--- config.mk ---
export PLATFORM = ihp-sg13g2
export DESIGN_NAME = pwm_capture
export DESIGN_NICKNAME = d
export VERILOG_FILES = /design/src/rtl/pwm_capture.sv
export SDC_FILE = /design/constraint.sdc
export NUM_CORES = 1
export LEC_CHECK = 0
export ABC_AREA = 1
export BUFFER_PORTS_ARGS = -buffer_cell sg13g2_buf_2
export CORE_ASPECT_RATIO = 1.4
export CORE_MARGIN = 25
export CORE_UTILIZATION = 53
export CTS_CLUSTER_DIAMETER = 200
export DETAILED_ROUTE_END_ITERATION = 8
export PLACE_DENSITY = 0.75
export SETUP_SLACK_MARGIN = 0.4
export SYNTH_ARGS = -nofsm -noshare
export SYNTH_HDL_FRONTEND = slang
export SYNTH_SLANG_ARGS = --single-unit
export TNS_END_PERCENT = 10
--- constraint.sdc ---
create_clock -name clk -period 1.3 [get_ports clk]
set_input_delay 0.26 -clock clk [delete_from_list [all_inputs] [get_ports clk]]
set_output_delay 0.26 -clock clk [all_outputs]
set_load 0.01 [all_outputs]
--- src/rtl/pwm_capture.sv ---
// Servo PWM input decoder: measures the active pulse width in prescaler ticks and
// converts it to a 0..100 duty code, with pulse-reject and loss-of-signal flags.
module pwm_capture #(
  parameter int PRESCALER_MAX = 119,
  parameter int MIN_TICKS     = 50,
  parameter int MAX_TICKS     = 250,
  parameter int LOSS_TICKS    = 2500
) (
  input  logic       clk,
  input  logic       rst_n,
  input  logic       pwm_in,
  input  logic       invert_polarity,
  output logic [6:0] dc_out,
  output logic       dc_valid,
  output logic       pulse_err,
  output logic       signal_lost
);

  localparam int PW = (PRESCALER_MAX > 0) ? $clog2(PRESCALER_MAX + 1) : 1;
  localparam logic [PW-1:0] PRESC_TOP = PW'(PRESCALER_MAX);
  localparam logic [PW-1:0] ROUND_AT  = PW'(PRESCALER_MAX - (PRESCALER_MAX + 1) / 2);
  localparam logic [8:0]    MIN_T     = 9'(MIN_TICKS);
  localparam logic [8:0]    MAX_T     = 9'(MAX_TICKS);
  localparam logic [11:0]   LOSS_LAST = 12'(LOSS_TICKS - 1);

  typedef enum logic [1:0] {
    ARM  = 2'd0,
    IDLE = 2'd1,
    HIGH = 2'd2
  } state_t;

  state_t        state;
  logic          lvl;
  logic          sync_meta;
  logic          sync_lvl;
  logic          hist;
  logic          rise;
  logic          fall;
  logic [1:0]    fill;
  logic [PW-1:0] presc;
  logic [PW-1:0] free_presc;
  logic [7:0]    width;
  logic [11:0]   loss_cnt;
  logic          loss_tick;
  logic          loss_expire;
  logic [8:0]    ticks;
  logic          accept;
  logic [6:0]    code;

  assign lvl         = pwm_in ^ invert_polarity;
  assign rise        = sync_lvl & ~hist;
  assign fall        = ~sync_lvl & hist;
  assign loss_tick   = (free_presc == PRESC_TOP);
  assign loss_expire = loss_tick & ~rise & (loss_cnt == LOSS_LAST);

  // The fall cycle itself is not yet counted in presc, so round one count early.
  assign ticks  = {1'b0, width} + {8'd0, (presc >= ROUND_AT)};
  assign accept = (ticks >= MIN_T) && (ticks <= MAX_T);

  always_comb begin
    code = 7'd0;
    if (ticks > 9'd200) begin
      code = 7'd100;
    end else if (ticks > 9'd100) begin
      code = 7'(ticks - 9'd100);
    end
  end

  always_ff @(posedge clk) begin
    if (!rst_n) begin
      state       <= ARM;
      sync_meta   <= 1'b0;
      sync_lvl    <= 1'b0;
      hist        <= 1'b0;
      fill        <= 2'd0;
      presc       <= '0;
      free_presc  <= '0;
      width       <= 8'd0;
      loss_cnt    <= 12'd0;
      dc_out      <= 7'd0;
      dc_valid    <= 1'b0;
      pulse_err   <= 1'b0;
      signal_lost <= 1'b1;
    end else begin
      sync_meta <= lvl;
      sync_lvl  <= sync_meta;
      hist      <= sync_lvl;
      dc_valid  <= 1'b0;
      pulse_err <= 1'b0;

      // fill marks when sync_lvl first reflects the post-reset input
      if (fill != 2'd2) begin
        fill <= fill + 2'd1;
      end

      free_presc <= loss_tick ? '0 : free_presc + 1'b1;
      if (rise) begin
        loss_cnt <= 12'd0;
      end else if (loss_tick && (loss_cnt != 12'hfff)) begin
        loss_cnt <= loss_cnt + 12'd1;
      end

      if (loss_expire) begin
        signal_lost <= 1'b1;
        state       <= ARM;
      end else begin
        case (state)
          ARM: begin
            if ((fill == 2'd2) && !sync_lvl) begin
              state <= IDLE;
            end
          end
          IDLE: begin
            if (rise) begin
              presc <= '0;
              width <= 8'd0;
              state <= HIGH;
            end
          end
          HIGH: begin
            if (fall) begin
              if (accept) begin
                dc_out      <= code;
                dc_valid    <= 1'b1;
                signal_lost <= 1'b0;
              end else begin
                pulse_err <= 1'b1;
              end
              state <= IDLE;
            end else if (presc == PRESC_TOP) begin
              presc <= '0;
              if (width != 8'hff) begin
                width <= width + 8'd1;
              end
            end else begin
              presc <= presc + 1'b1;
            end
          end
          default: state <= ARM;
        endcase
      end
    end
  end

endmodule

## Word-level counts from Yosys, hierarchy flattened

Cells that the tools add are included.

- Bits in read-only memories: 0
- Latch bits: 0
- Bits in writable memories: 0
- Register bits: 51
- Memories kept: 0
- Output and inout port bits: 10
- Input bits: 4

- Reduce and logical (&&, ||, !) cells: 15
- Bitwise operators: 12
- Eq/ne operators: 15
- Multiplexer cells: 17
- $add $sub $neg: 7
- Shift operators: 0
- Multiply operators: 0
- Div/mod/pow operators: 0
- Order comparisons: 5

Operators with widths:

| kind | number |
|---|---|
| 7-bit two-way mux | 5 |
| 8-bit two-way mux | 4 |
| 8-bit case mux with 2 select lines | 1 |
| 7-bit by 1-bit adder with 7-bit output, second input constant | 2 |
| 7-bit == test, second input constant | 2 |
| 2-bit != test, second input constant | 7 |
| 7-bit case mux with 2 select lines | 1 |
| 12-bit by 1-bit adder with 12-bit output, second input constant | 1 |
| 12-bit == test, second input constant | 1 |
| 12-bit != test, second input constant | 1 |
| 8-bit by 1-bit adder with 9-bit output | 1 |
| 9-bit by 6-bit greater-or-equal comparator with 1-bit output, second input constant | 1 |
| 9-bit by 7-bit greater-than comparator with 1-bit output, second input constant | 1 |
| 9-bit by 8-bit greater-than comparator with 1-bit output, second input constant | 1 |
| 9-bit by 8-bit <= comparator with 1-bit output, second input constant | 1 |
| 8-bit by 1-bit adder with 8-bit output, second input constant | 1 |
| 8-bit != test, second input constant | 1 |
| 4-bit AND reduction | 2 |
| 7-bit by 6-bit greater-or-equal comparator with 1-bit output, second input constant | 1 |
| 1-bit inverter | 7 |
| 7-bit subtractor, second input constant | 1 |
| 2-bit two-way mux | 3 |
| 2-bit case mux with 3 select lines | 1 |
| 3-bit AND reduction | 2 |
| other kinds (13) | 22 |

## Longest topological paths before layout

Gate-level depths: netlist of run 1.

- Depth after elaboration: 7
- Mapped depth: 16
- Mapped depth without buffers: 16

## Worst setup path after synthesis of run 1

Ideal clock, no wire load.

- Path type: register -> register
- Start point: register width[0]
- End point: register dc_out[0]
- Data arrival time: 1.204 ns
- Setup slack: -0.023 ns
- Path buffers: 0
- Stages on the path, launching flop included: 14
- Path through: dfrbpq_1 nand2_2 nor2_2 nand3_1 nor2_2 nand2_2 nand3_1 nor2_1 nand2_1 nand2b_2 nor3_2 nor2b_1 nor2b_1 nor2b_1

- Longest elaborated chain between the ends: 4
- Elaborated cells on any way between the ends: 10

RTL lines:

| element | line | RTL |
|---|---|---|
| start, declared | 42 | `logic [7:0] width;` |
| start signal, assigned | 133 | `width <= width + 8'd1;` |
| 8-bit by 1-bit adder with 9-bit output * | 57 | `assign ticks = {1'b0, width} + {8'd0, (presc >= ROUND_AT)};` |
| 9-bit by 7-bit greater-than comparator with 1-bit output (tied with other cells) | 64 | `end else if (ticks > 9'd100) begin` |
| 7-bit two-way mux or 1-bit logical AND (tied branches) | 64, 58 |  |
| 7-bit two-way mux or 4-bit AND reduction (tied branches) | n/a |  |
| end signal, assigned | 123 | `dc_out <= code;` |
| end, declared | 13 | `output logic [6:0] dc_out,` |

Mark *: on every way between the ends. The rest lies on a longest branch, timed or not.
A chain may end at the register's enable or synchronous reset.

## Worst setup path after layout of run 1

- Start point: register width[0]
- End point: register dc_out[3]

The elaborated chain is that of the path after synthesis.

==> results by group, run 1 <==
Floorplan
  – Starting Density: 54.7%
  – Die area: around 22,000 µm²
  – Die height: around 170 µm
  – Top-level port count: 14
  – Core Area: 9310 µm²
  – Chip width: approximately 130 µm
  – Row count: 30
  – # Taps: 0

Final layout
  – Area grow syn2layout: 30.9%
  – Fin nets: around 530
  – Storage cell area: around 2500 µm²
  – Share of layout cells above drive strength 1: slightly above 20%
  – Leading cell type in the layout, fill and taps excluded: buf_1
  – Highest-count cells in the layout ignoring fill and taps: buf_1 (91), tiehi (51), dfrbpq_1 (46), inv_1 (45), nor2_1 (45)
  – Finished Layout Cells: approximately 530
  – Area of the multi-input gates: around 2500 µm²
  – Final core occ: a little under three quarters
  – Post-route design area: about 6700 µm²
  – Inserted Diodes: 0
  – Filler cells: about 460

Drt
  – DRT Metal2 WL: ~5500 µm
  – Vias: between 2k and 3k
  – Highest routed layer: Metal4
  – WL Metal4: 626 µm
  – Final WL: between 9000 and 10,000 µm
  – WL/cell: around 17 µm
  – Antenna Violating Nets Remaining: 0
  – Starting DRT DRC Count: approximately 180
  – DRC: 0
  – Pre-antenna DRT Iters: 4
  – Metal3 wire length: 3140 µm
  – Via/cell ratio: between 5 and 6

Timing
  – Final setup fails: 27
  – Final min period: ~1.5 ns
  – Clock Skew: roughly 0.0062 ns
  – Fin Hold WS: ~0.22 ns
  – Slew @ Worst Pin: ~0.22 ns
  – Fmax: roughly 670 MHz
  – RSZ-0062 raised after global routing: yes
  – Max-fanout violation count: 0
  – Final slew viol count: 0
  – Slew headroom: just over 90%
  – Fin crit share: 115%
  – Final worst slack: -0.189 ns
  – Final Hold Viols: 0

Global route
  – Vias in the first global route: around 2.6k
  – Largest net degree at the start of global routing: 9
  – Initial antenna violation count: 0
  – Grt ovf: 0
  – Global-route usage over all layers: under 10%
  – Global-route wire length before repair: 15,400 µm

Worst hold path
  – HP Class: input port to register
  – WHS Path Cells: 3

Placed design
  – IO Port Bufs: 13
  – Inst Count DP: about 500
  – Pre-CTS setup slack: -0.137 ns
  – DP Area: about 6200 µm²
  – Post-DP HPWL: 7050 µm
  – GP Congestion: between 0.4 and 0.5

Yosys
  – Seq cells post-synth: 51
  – Synth Cell Area: roughly 5100 µm²
  – Yosys cell types: 28
  – Mapped Cells: between 300 and 400
  – Post-synthesis average cell area: approximately 14 µm²
  – Yosys warns: 1
  – Seq/Total Area, Yosys: 49.0%

CTS
  – TritonCTS Buffers: 9
  – CTS tree: done
  – CTS Buffer Depth: 2
  – Worst-path clk slew: approximately 0.050 ns
  – Worst-Skew Late Latency: roughly 0.23 ns
  – Num Clock Sinks: 51
  – # H-tree levels: 3
  – CTS root buf: buf_4
  – CTS Hold Bufs: 0

Worst setup path
  – Largest fanout on the critical path: 6
  – Required time worst endpoint: ~1.4 ns
  – Worst setup SP type: register
  – CP Capture Type: register
  – Critical Setup Path Class: register to register
  – Reg2reg path depth: 14
  – Arr. time, crit path: around 1.6 ns

Power
  – Sequential power share: between 70% and 80%
  – Comb power frac: under 10%
  – Switching Share: 14.5%
  – Lkg Pwr: ~190 nW
  – Internal: between 0.002 and 0.0025 W
  – Peak VDD IR: about 3200 µV
  – Switching power: approximately 0.00041 W
  – Clock power share: 21.4%
  – Pwr Density: around 430 nW/µm²

Outcome
  – Status: finished with violations
  – Failing checks: negative setup slack

Flow run
  – Max-cap viol count: 0
state kept, by name, summed over array words and instances, names as in the netlist:
register     flops
hist             1
fill             2
dc_out           7
sync_meta        1
signal_lost      1
loss_cnt        12
pulse_err        1
width            8
state            2
free_presc       7
dc_valid         1
sync_lvl         1
presc            7
synthesized netlist by cell type (all sizes together):
master,instances,area share (%)
and2,2,0.36
dfrbpq,51,49
xor2,2,0.57
nand2,57,9.0
buf,4,0.64
nor2,59,8.9
inv,48,5.2
nor2b,20,3.7
a21oi,29,5.3
o21ai,10,1.8
and3,1,0.25
nand3,17,3.0
tiehi,1,0.14
xnor2,7,2.0
nand4,1,0.21
a21o,1,0.25
nor3,39,7.4
nor4,5,1.3
nand2b,4,1.0
area by class of cell:
type,count,area share (%)
clock buffer,9,1.96
timing repair buffer,115,13.4
inverter,48,4.19
tie,51,5.55
clock inverter,5,0.408
sequential,51,37.6
multi-input combinational,254,36.9
critical path, cell delays in order (launching register included):
cell	delay, ns
dfrbpq_2	0.21
nand3_1	0.11
buf_1	0.10
nor3_2	0.09
nand2_2	0.08
nand2_1	0.07
nand3_1	0.14
nor2_2	0.09
nand2_1	0.08
nand2b_2	0.05
nor2_2	0.04
nand2b_2	0.08
nand2_1	0.07
nor2b_2	0.09
nor2b_1	0.04
logic make-up (layout without fill, tap and decap cells):
logic type             Yosys count  after routing  share of synthesized area, %
AO/OA/AOI/OAI                   40             40                          7.30
XOR/XNOR                         9              9                          2.56
buffers and inverters           52            177                          5.84
flip-flops                      51             51                          49.0
other                            1             51                         0.142
AND/OR/NAND/NOR                205            205                          35.1
path summary, 6_finish.rpt:
kind	start	to	slack, ns
setup / recovery	width[0]	dc_out[3]	-0.19
hold reg to reg	sync_meta	sync_lvl	0.26
setup reg to reg	width[0]	dc_out[3]	-0.19
hold / removal	invert_polarity	sync_meta	0.22
metal layers:
layer,track usage (%),up-vias
Metal1,-,1486
Metal2,17.5,1168
Metal3,7.25,119
Metal4,0.327,0
Metal5,0,-
metrics by stage:
step                      setup TNS, ns  total power [W]
after floorplan                 -0.0477          0.00223
after global placement           -0.983          0.00226
after detailed placement          -1.57          0.00226
after CTS                        -0.956          0.00285
after global routing              -5.45          0.00293
final                             -2.16          0.00284
what timing repair did:
| item | in CTS | in global routing |
|---|---|---|
| gates resized for setup | 25 | 21 |
| setup endpoints to repair | 45 | 45 |
| hold endpoints to repair | 0 | 0 |
| setup buffers | 8 | 6 |
| pin swaps | 24 | 8 |
power by group through the flow:
stage | clock network [W] | registers, W | logic, W
4_1_cts | 0.000627 | 0.00214 | 0.0000830
3_5_place_dp | 0 | 0.00218 | 0.0000806
2_1_floorplan | 0 | 0.00217 | 0.0000571
6_report | 0.000608 | 0.00215 | 0.0000872
3_3_place_gp | 0 | 0.00218 | 0.0000798
5_1_grt | 0.000687 | 0.00214 | 0.000100
Power figures use the tool's default switching activity.
==> inputs of run 2 (changes only) <==
Settings changed: MAX_ROUTING_LAYER set to Metal4, RECOVER_POWER set to 50.
==> results by group, run 2 (same netlist as run 1, synthesis figures left out) <==
Outcome
  – Status: finished with violations
  – Failing checks: negative setup slack

Placed design
  – Pre-CTS setup slack: -0.137 ns (unchanged)
  – GP Congestion: 0.611 (+23%)
  – IO Port Bufs: 13 (unchanged)
  – Post-DP HPWL: 7050 µm (unchanged)

Floorplan
  – Row count: 30 (unchanged)
  – Chip width: 133 µm (unchanged)
  – Die height: 166 µm (unchanged)
  – Core Area: 9310 µm² (unchanged)
  – Top-level port count: 14 (unchanged)
  – Starting Density: 54.7% (unchanged)
  – Die area: 22,100 µm² (unchanged)
  – # Taps: 0 (unchanged)

CTS
  – CTS Buffer Depth: 2 (unchanged)
  – CTS tree: done
  – CTS root buf: buf_4
  – Num Clock Sinks: 51 (unchanged)
  – Worst-Skew Late Latency: 0.23 ns (about the same)
  – # H-tree levels: 3 (unchanged)
  – Worst-path clk slew: 0.05 ns (about the same)
  – TritonCTS Buffers: 9 (unchanged)
  – CTS Hold Bufs: 0 (unchanged)

Timing
  – Final worst slack: -0.191 ns (-0.00232 ns)
  – Slew @ Worst Pin: 0.219 ns (+0.00146 ns)
  – Clock Skew: 0.00684 ns (+0.000665 ns)
  – Fin crit share: 115% (+0.18 points)
  – Fin Setup TNS: -2.10 ns (+0.0540 ns)
  – Final min period: 1.49 ns (+0.00232 ns)
  – Slew headroom: 91.3% (about the same)
  – Fmax: 671 MHz (-0.16%)
  – RSZ-0062 raised after global routing: yes
  – Final slew viol count: 0 (unchanged)
  – Max-fanout violation count: 0 (unchanged)
  – Final Hold Viols: 0 (unchanged)
  – Final setup fails: 28 (+3.7%)

Final layout
  – Area of the multi-input gates: 2460 µm² (unchanged)
  – Storage cell area: 2510 µm² (unchanged)
  – Reg with most FFs: loss_cnt
  – Fin nets: 534 (unchanged)
  – Max FFs per register: 12 (unchanged)
  – Leading cell type in the layout, fill and taps excluded: buf_1
  – Inserted Diodes: 0 (unchanged)
  – Area grow syn2layout: 30.6%
  – Biggest regs: loss_cnt: 12 flops, width: 8 flops
  – Share of layout cells above drive strength 1: 19.1% (-1.5 points)
  – Filler cells: 463 (+0.43%)
  – Highest-count cells in the layout ignoring fill and taps: buf_1 (99), tiehi (51), dfrbpq_1 (46), inv_1 (45), nor2_1 (45)

Drt
  – Metal3 wire length: 3130 µm (-0.16%)
  – Starting DRT DRC Count: 176 (+0.57%)
  – Vias: 2,781 (+0.29%)
  – Pre-antenna DRT Iters: 5 (+1)
  – WL Metal4: 657 µm (+5.0%)
  – DRT Metal2 WL: 5500 µm (-0.97%)
  – WL/cell: 17.4 µm (-0.31%)
  – Final WL: 9280 µm (-0.31%)
  – Antenna Violating Nets Remaining: 0 (unchanged)
  – DRC: 0 (unchanged)
  – Via/cell ratio: 5.22 (+0.29%)

Flow run
  – Max-cap viol count: 0 (unchanged)

Power
  – Peak VDD IR: 2930 µV (-7.0%)
  – Power Total: 0.00284 W (about the same)
  – Switching Share: 14.5% (-0.041 points)
  – Lkg Pwr: 191 nW (about the same)
  – Comb power frac: 3.1% (about the same)
  – Pwr Density: 427 nW/µm² (+0.17%)
  – Internal: 0.00243 W (about the same)
  – Sequential power share: 75.6% (about the same)
  – Switching power: 0.000411 W (-0.33%)
  – Clock power share: 21.4% (about the same)

Global route
  – Global-route wire length before repair: 15,500 µm (+0.32%)
  – GR Util Metal2: 17.6% (+0.020 points)
  – GR peak layer: Metal2
  – Vias in the first global route: 2,625 (+1.0%)
  – Metal3 usage in global routing: 7.24% (-0.016 points)
  – Global-route usage over all layers: 8.28% (+2.3 points)
  – Metal4 GRT Util: 0.327% (unchanged)
  – Grt ovf: 0 (unchanged)
  – Initial antenna violation count: 0 (unchanged)
  – Largest net degree at the start of global routing: 9 (unchanged)

Worst setup path
  – Required time worst endpoint: 1.41 ns (about the same)
  – Worst setup SP type: register
  – CP Capture Type: register
  – Arr. time, crit path: 1.60 ns (about the same)
  – Largest fanout on the critical path: 6 (unchanged)
  – Critical Setup Path Class: register to register

Worst hold path
  – HP Class: input port to register
-- run 2: final timing paths --
kind | from | endpoint | slack (ns) | cells past startpoint
max | width[2] | dc_out[3] | -0.19 | 14
min | invert_polarity | sync_meta | 0.22 | 3
max reg2reg | width[2] | dc_out[3] | -0.19 | 14
min reg2reg | sync_meta | sync_lvl | 0.27 | 2
-- run 2: critical path, stage by stage, from the launching register on --
cell      delay, ns
dfrbpq_2       0.22
nand3_1        0.10
buf_1          0.11
nor3_2         0.09
nand2_2        0.08
nand2_1        0.07
nand3_1        0.14
nor2_2         0.09
nand2_1        0.08
nand2b_2       0.06
nor2_2         0.04
nand2b_2       0.08
nand2_1        0.07
nor2b_2        0.09
nor2b_1        0.04
-- run 2: cell type report --
type                    instances  share of cell area, %
inverters                      48                   4.20
clock buffers                   9                   1.96
multi-input cells             254                   37.0
flip-flops and latches         51                   37.7
repair buffers                115                   13.2
tie cells                      51                   5.56
clock inverters                 5                  0.409
-- run 2: per-stage QoR --
stage / std cells / cell area [µm²] / hold WS (ns) / util, %
global route: 533 / 6650 / 0.203 / 71.5
floorplan: 408 / 5480 / 0.241 / -
finish: 533 / 6650 / 0.219 / 71.5
CTS: 527 / 6530 / 0.207 / 70.2
detailed placement: 505 / 6210 / 0.255 / 66.7
global placement: 505 / 6210 / 0.254 / 66.7
-- run 2: layer usage --
metal	share of wire [%]	up-vias
Metal5	0	-
Metal4	7.1	0
Metal3	34	125
Metal2	59	1166
Metal1	-	1490
-- run 2: power by group through the flow --
| stage | sequential (W) | combinational [W] | clock (W) |
|---|---|---|---|
| 3_3_place_gp | 0.00218 | 0.0000798 | 0 |
| 6_report | 0.00215 | 0.0000867 | 0.000607 |
| 2_1_floorplan | 0.00217 | 0.0000571 | 0 |
| 3_5_place_dp | 0.00218 | 0.0000806 | 0 |
| 4_1_cts | 0.00214 | 0.0000830 | 0.000627 |
| 5_1_grt | 0.00214 | 0.000100 | 0.000687 |
-- run 2: timing repair --
item                       in CTS  in global routing
gates resized for setup        25                 21
pin swaps                      24                  8
setup endpoints to repair      45                 45
setup buffers                   8                  6
==> inputs of run 3 (changes only) <==
Settings changed: SKIP_CTS_REPAIR_TIMING set to 1.
==> results by group, run 3 (same netlist as run 1, synthesis figures left out) <==
Global route
  – Global-route usage over all layers: 7.85% (-0.42 points)
  – Grt ovf: 0 (unchanged)
  – Initial antenna violation count: 0 (unchanged)
  – Global-route wire length before repair: 14,700 µm (-4.8%)
  – Largest net degree at the start of global routing: 9 (unchanged)
  – Vias in the first global route: 2,541 (-3.2%)

Power
  – Switching power: 0.000412 W (+0.33%)
  – Internal: 0.00243 W (about the same)
  – Pwr Density: 419 nW/µm² (-1.9%)
  – Switching Share: 14.5% (+0.035 points)
  – Comb power frac: 3.1% (about the same)
  – Lkg Pwr: 185 nW (-2.8%)
  – Peak VDD IR: 3310 µV (+13%)
  – Clock power share: 21.4% (about the same)
  – Sequential power share: 75.5% (about the same)

Final layout
  – Inserted Diodes: 0 (unchanged)
  – Filler cells: 452 (-2.4%)
  – Share of layout cells above drive strength 1: 22.6% (+3.5 points)
  – Fin nets: 541 (+1.3%)
  – Area grow syn2layout: 33.2%
  – Max FFs per register: 12 (unchanged)
  – Finished Layout Cells: 540 (+1.3%)
  – Highest-count cells in the layout ignoring fill and taps: buf_1 (104), tiehi (51), inv_1 (46), nor2_1 (43), dfrbpq_1 (42)
  – Leading cell type in the layout, fill and taps excluded: buf_1
  – Post-route design area: 6790 µm² (+2.0%)
  – Reg with most FFs: loss_cnt
  – Biggest regs: loss_cnt: 12 flops, width: 8 flops

Floorplan
  – Top-level port count: 14 (unchanged)
  – Starting Density: 54.7% (unchanged)
  – Die area: 22,100 µm² (unchanged)
  – Core Area: 9310 µm² (unchanged)
  – Die height: 166 µm (unchanged)
  – # Taps: 0 (unchanged)
  – Row count: 30 (unchanged)
  – Chip width: 133 µm (unchanged)

Worst hold path
  – HP Class: input port to register
  – HP Start: invert_polarity

Timing
  – Fin Setup TNS: -2.16 ns (-0.0569 ns)
  – Slew headroom: 89.4% (-1.9 points)
  – Fmax: 672 MHz (+0.26%)
  – Final Hold Viols: 0 (unchanged)
  – Slew @ Worst Pin: 0.265 ns (+0.0466 ns)
  – Clock Skew: 0.00978 ns (+0.00294 ns)
  – Final worst slack: -0.187 ns (+0.00385 ns)
  – Max-fanout violation count: 0 (unchanged)
  – Final setup fails: 28 (unchanged)
  – Final slew viol count: 0 (unchanged)
  – RSZ-0062 raised after global routing: yes
  – Fin crit share: 114% (-0.30 points)
  – Final min period: 1.49 ns (-0.00385 ns)

Outcome
  – Failing checks: negative setup slack
  – Status: finished with violations

Drt
  – Pre-antenna DRT Iters: 4 (-1)
  – DRC: 0 (unchanged)
  – WL/cell: 17.5 µm (+0.32%)
  – Vias: 2,765 (-0.58%)
  – DRT Metal2 WL: 5690 µm (+3.6%)
  – Final WL: 9440 µm (+1.6%)
  – Metal3 wire length: 3120 µm (-0.29%)
  – Highest routed layer: Metal4
  – Antenna Violating Nets Remaining: 0 (unchanged)
  – Via/cell ratio: 5.12 (-1.9%)
  – Starting DRT DRC Count: 126 (-28%)
  – WL Metal4: 618 µm (-5.9%)

CTS
  – Worst-Skew Late Latency: 0.23 ns (about the same)
  – # H-tree levels: 3 (unchanged)
  – Num Clock Sinks: 51 (unchanged)
  – CTS root buf: buf_4
  – CTS tree: done
  – CTS Buffer Depth: 2 (unchanged)
  – TritonCTS Buffers: 9 (unchanged)
  – Worst-path clk slew: 0.05 ns (about the same)

Worst setup path
  – Critical-path cell list: nand2_2 -> nor2_2 -> nand2_2 -> nand2_2 -> buf_2 -> xnor2_1 -> o21ai_1 -> nand2_2 -> nand2b_2 -> nor2_2 -> nand2b_2 -> buf_1 -> nor2b_2 -> a21oi_1
  – CP peak stage delay: 0.21 ns (about the same)
  – Reg2reg start: presc[5]
  – CP Capture Type: register
  – Largest fanout on the critical path: 7 (+1)
  – Arr. time, crit path: 1.59 ns (about the same)
  – Crit-path leading delay family: simple AND/OR/NAND/NOR gates
  – Cell mode on critical path: nand2_2
  – Slowest-stage cell, CP: dfrbpq_1
  – Worst setup SP type: register
  – Bufs and invs on worst path: 2 (+1)
  – Crit path from: presc[5]
  – Required time worst endpoint: 1.41 ns (about the same)
  – Critical Setup Path Class: register to register

Placed design
  – Post-DP HPWL: 7050 µm (unchanged)
  – DP Area: 6210 µm² (unchanged)
  – GP Congestion: 0.611 (unchanged)
  – Pre-CTS setup slack: -0.137 ns (unchanged)
  – Inst Count DP: 505 (unchanged)
  – IO Port Bufs: 13 (unchanged)

Flow run
  – Max-cap viol count: 0 (unchanged)
[run 3: worst register-to-register path: cells and delay by family (launching register included)]
family,cells,stage delay (ns)
and+or+nand+nor,9,0.63
DFF,1,0.21
buffers and inverters,2,0.20
AOI/OAI and AO/OA,2,0.19
xor gates and xnor gates,1,0.15
[run 3: routing by layer]
metal / up-vias / global-route usage, %
Metal4: 0 / 0.245
Metal3: 104 / 7.14
Metal5: - / -
Metal1: 1506 / -
Metal2: 1155 / 16.4
[run 3: layout make-up]
| cell class | count | area (µm²) | area share, % |
|---|---|---|---|
| multi-input cells | 254 | 2530 | 37.3 |
| inverters | 48 | 278 | 4.09 |
| repair buffers | 122 | 933 | 13.7 |
| tie cells | 51 | 370 | 5.45 |
| clock buffers | 9 | 131 | 1.93 |
| flip-flops and latches | 51 | 2510 | 37.1 |
| clock inverters | 5 | 27.2 | 0.401 |
[run 3: path summary, 6_finish.rpt]
check,slack [ns],to,cells past startpoint
max,-0.19,dc_out[6],14
min,0.22,sync_meta,3
min reg2reg,0.27,sync_lvl,2
max reg2reg,-0.19,dc_out[6],14
[run 3: power by group through the flow]
| stage | Sequential, W | Clock, W | Combinational (W) |
|---|---|---|---|
| after floorplan | 0.00217 | 0 | 0.0000571 |
| after global placement | 0.00218 | 0 | 0.0000798 |
| after detailed placement | 0.00218 | 0 | 0.0000806 |
| after CTS | 0.00214 | 0.000627 | 0.0000810 |
| after global routing | 0.00214 | 0.000689 | 0.000101 |
| final | 0.00215 | 0.000608 | 0.0000870 |
[run 3: stage by stage]
stage	util, %	hold slack [ns]	total power [W]
6_report	72.9	0.222	0.00284
5_1_grt	72.9	0.202	0.00293
4_1_cts	68.4	0.207	0.00285
3_5_place_dp	66.7	0.255	0.00226
3_3_place_gp	66.7	0.254	0.00226
2_1_floorplan	-	0.241	0.00223
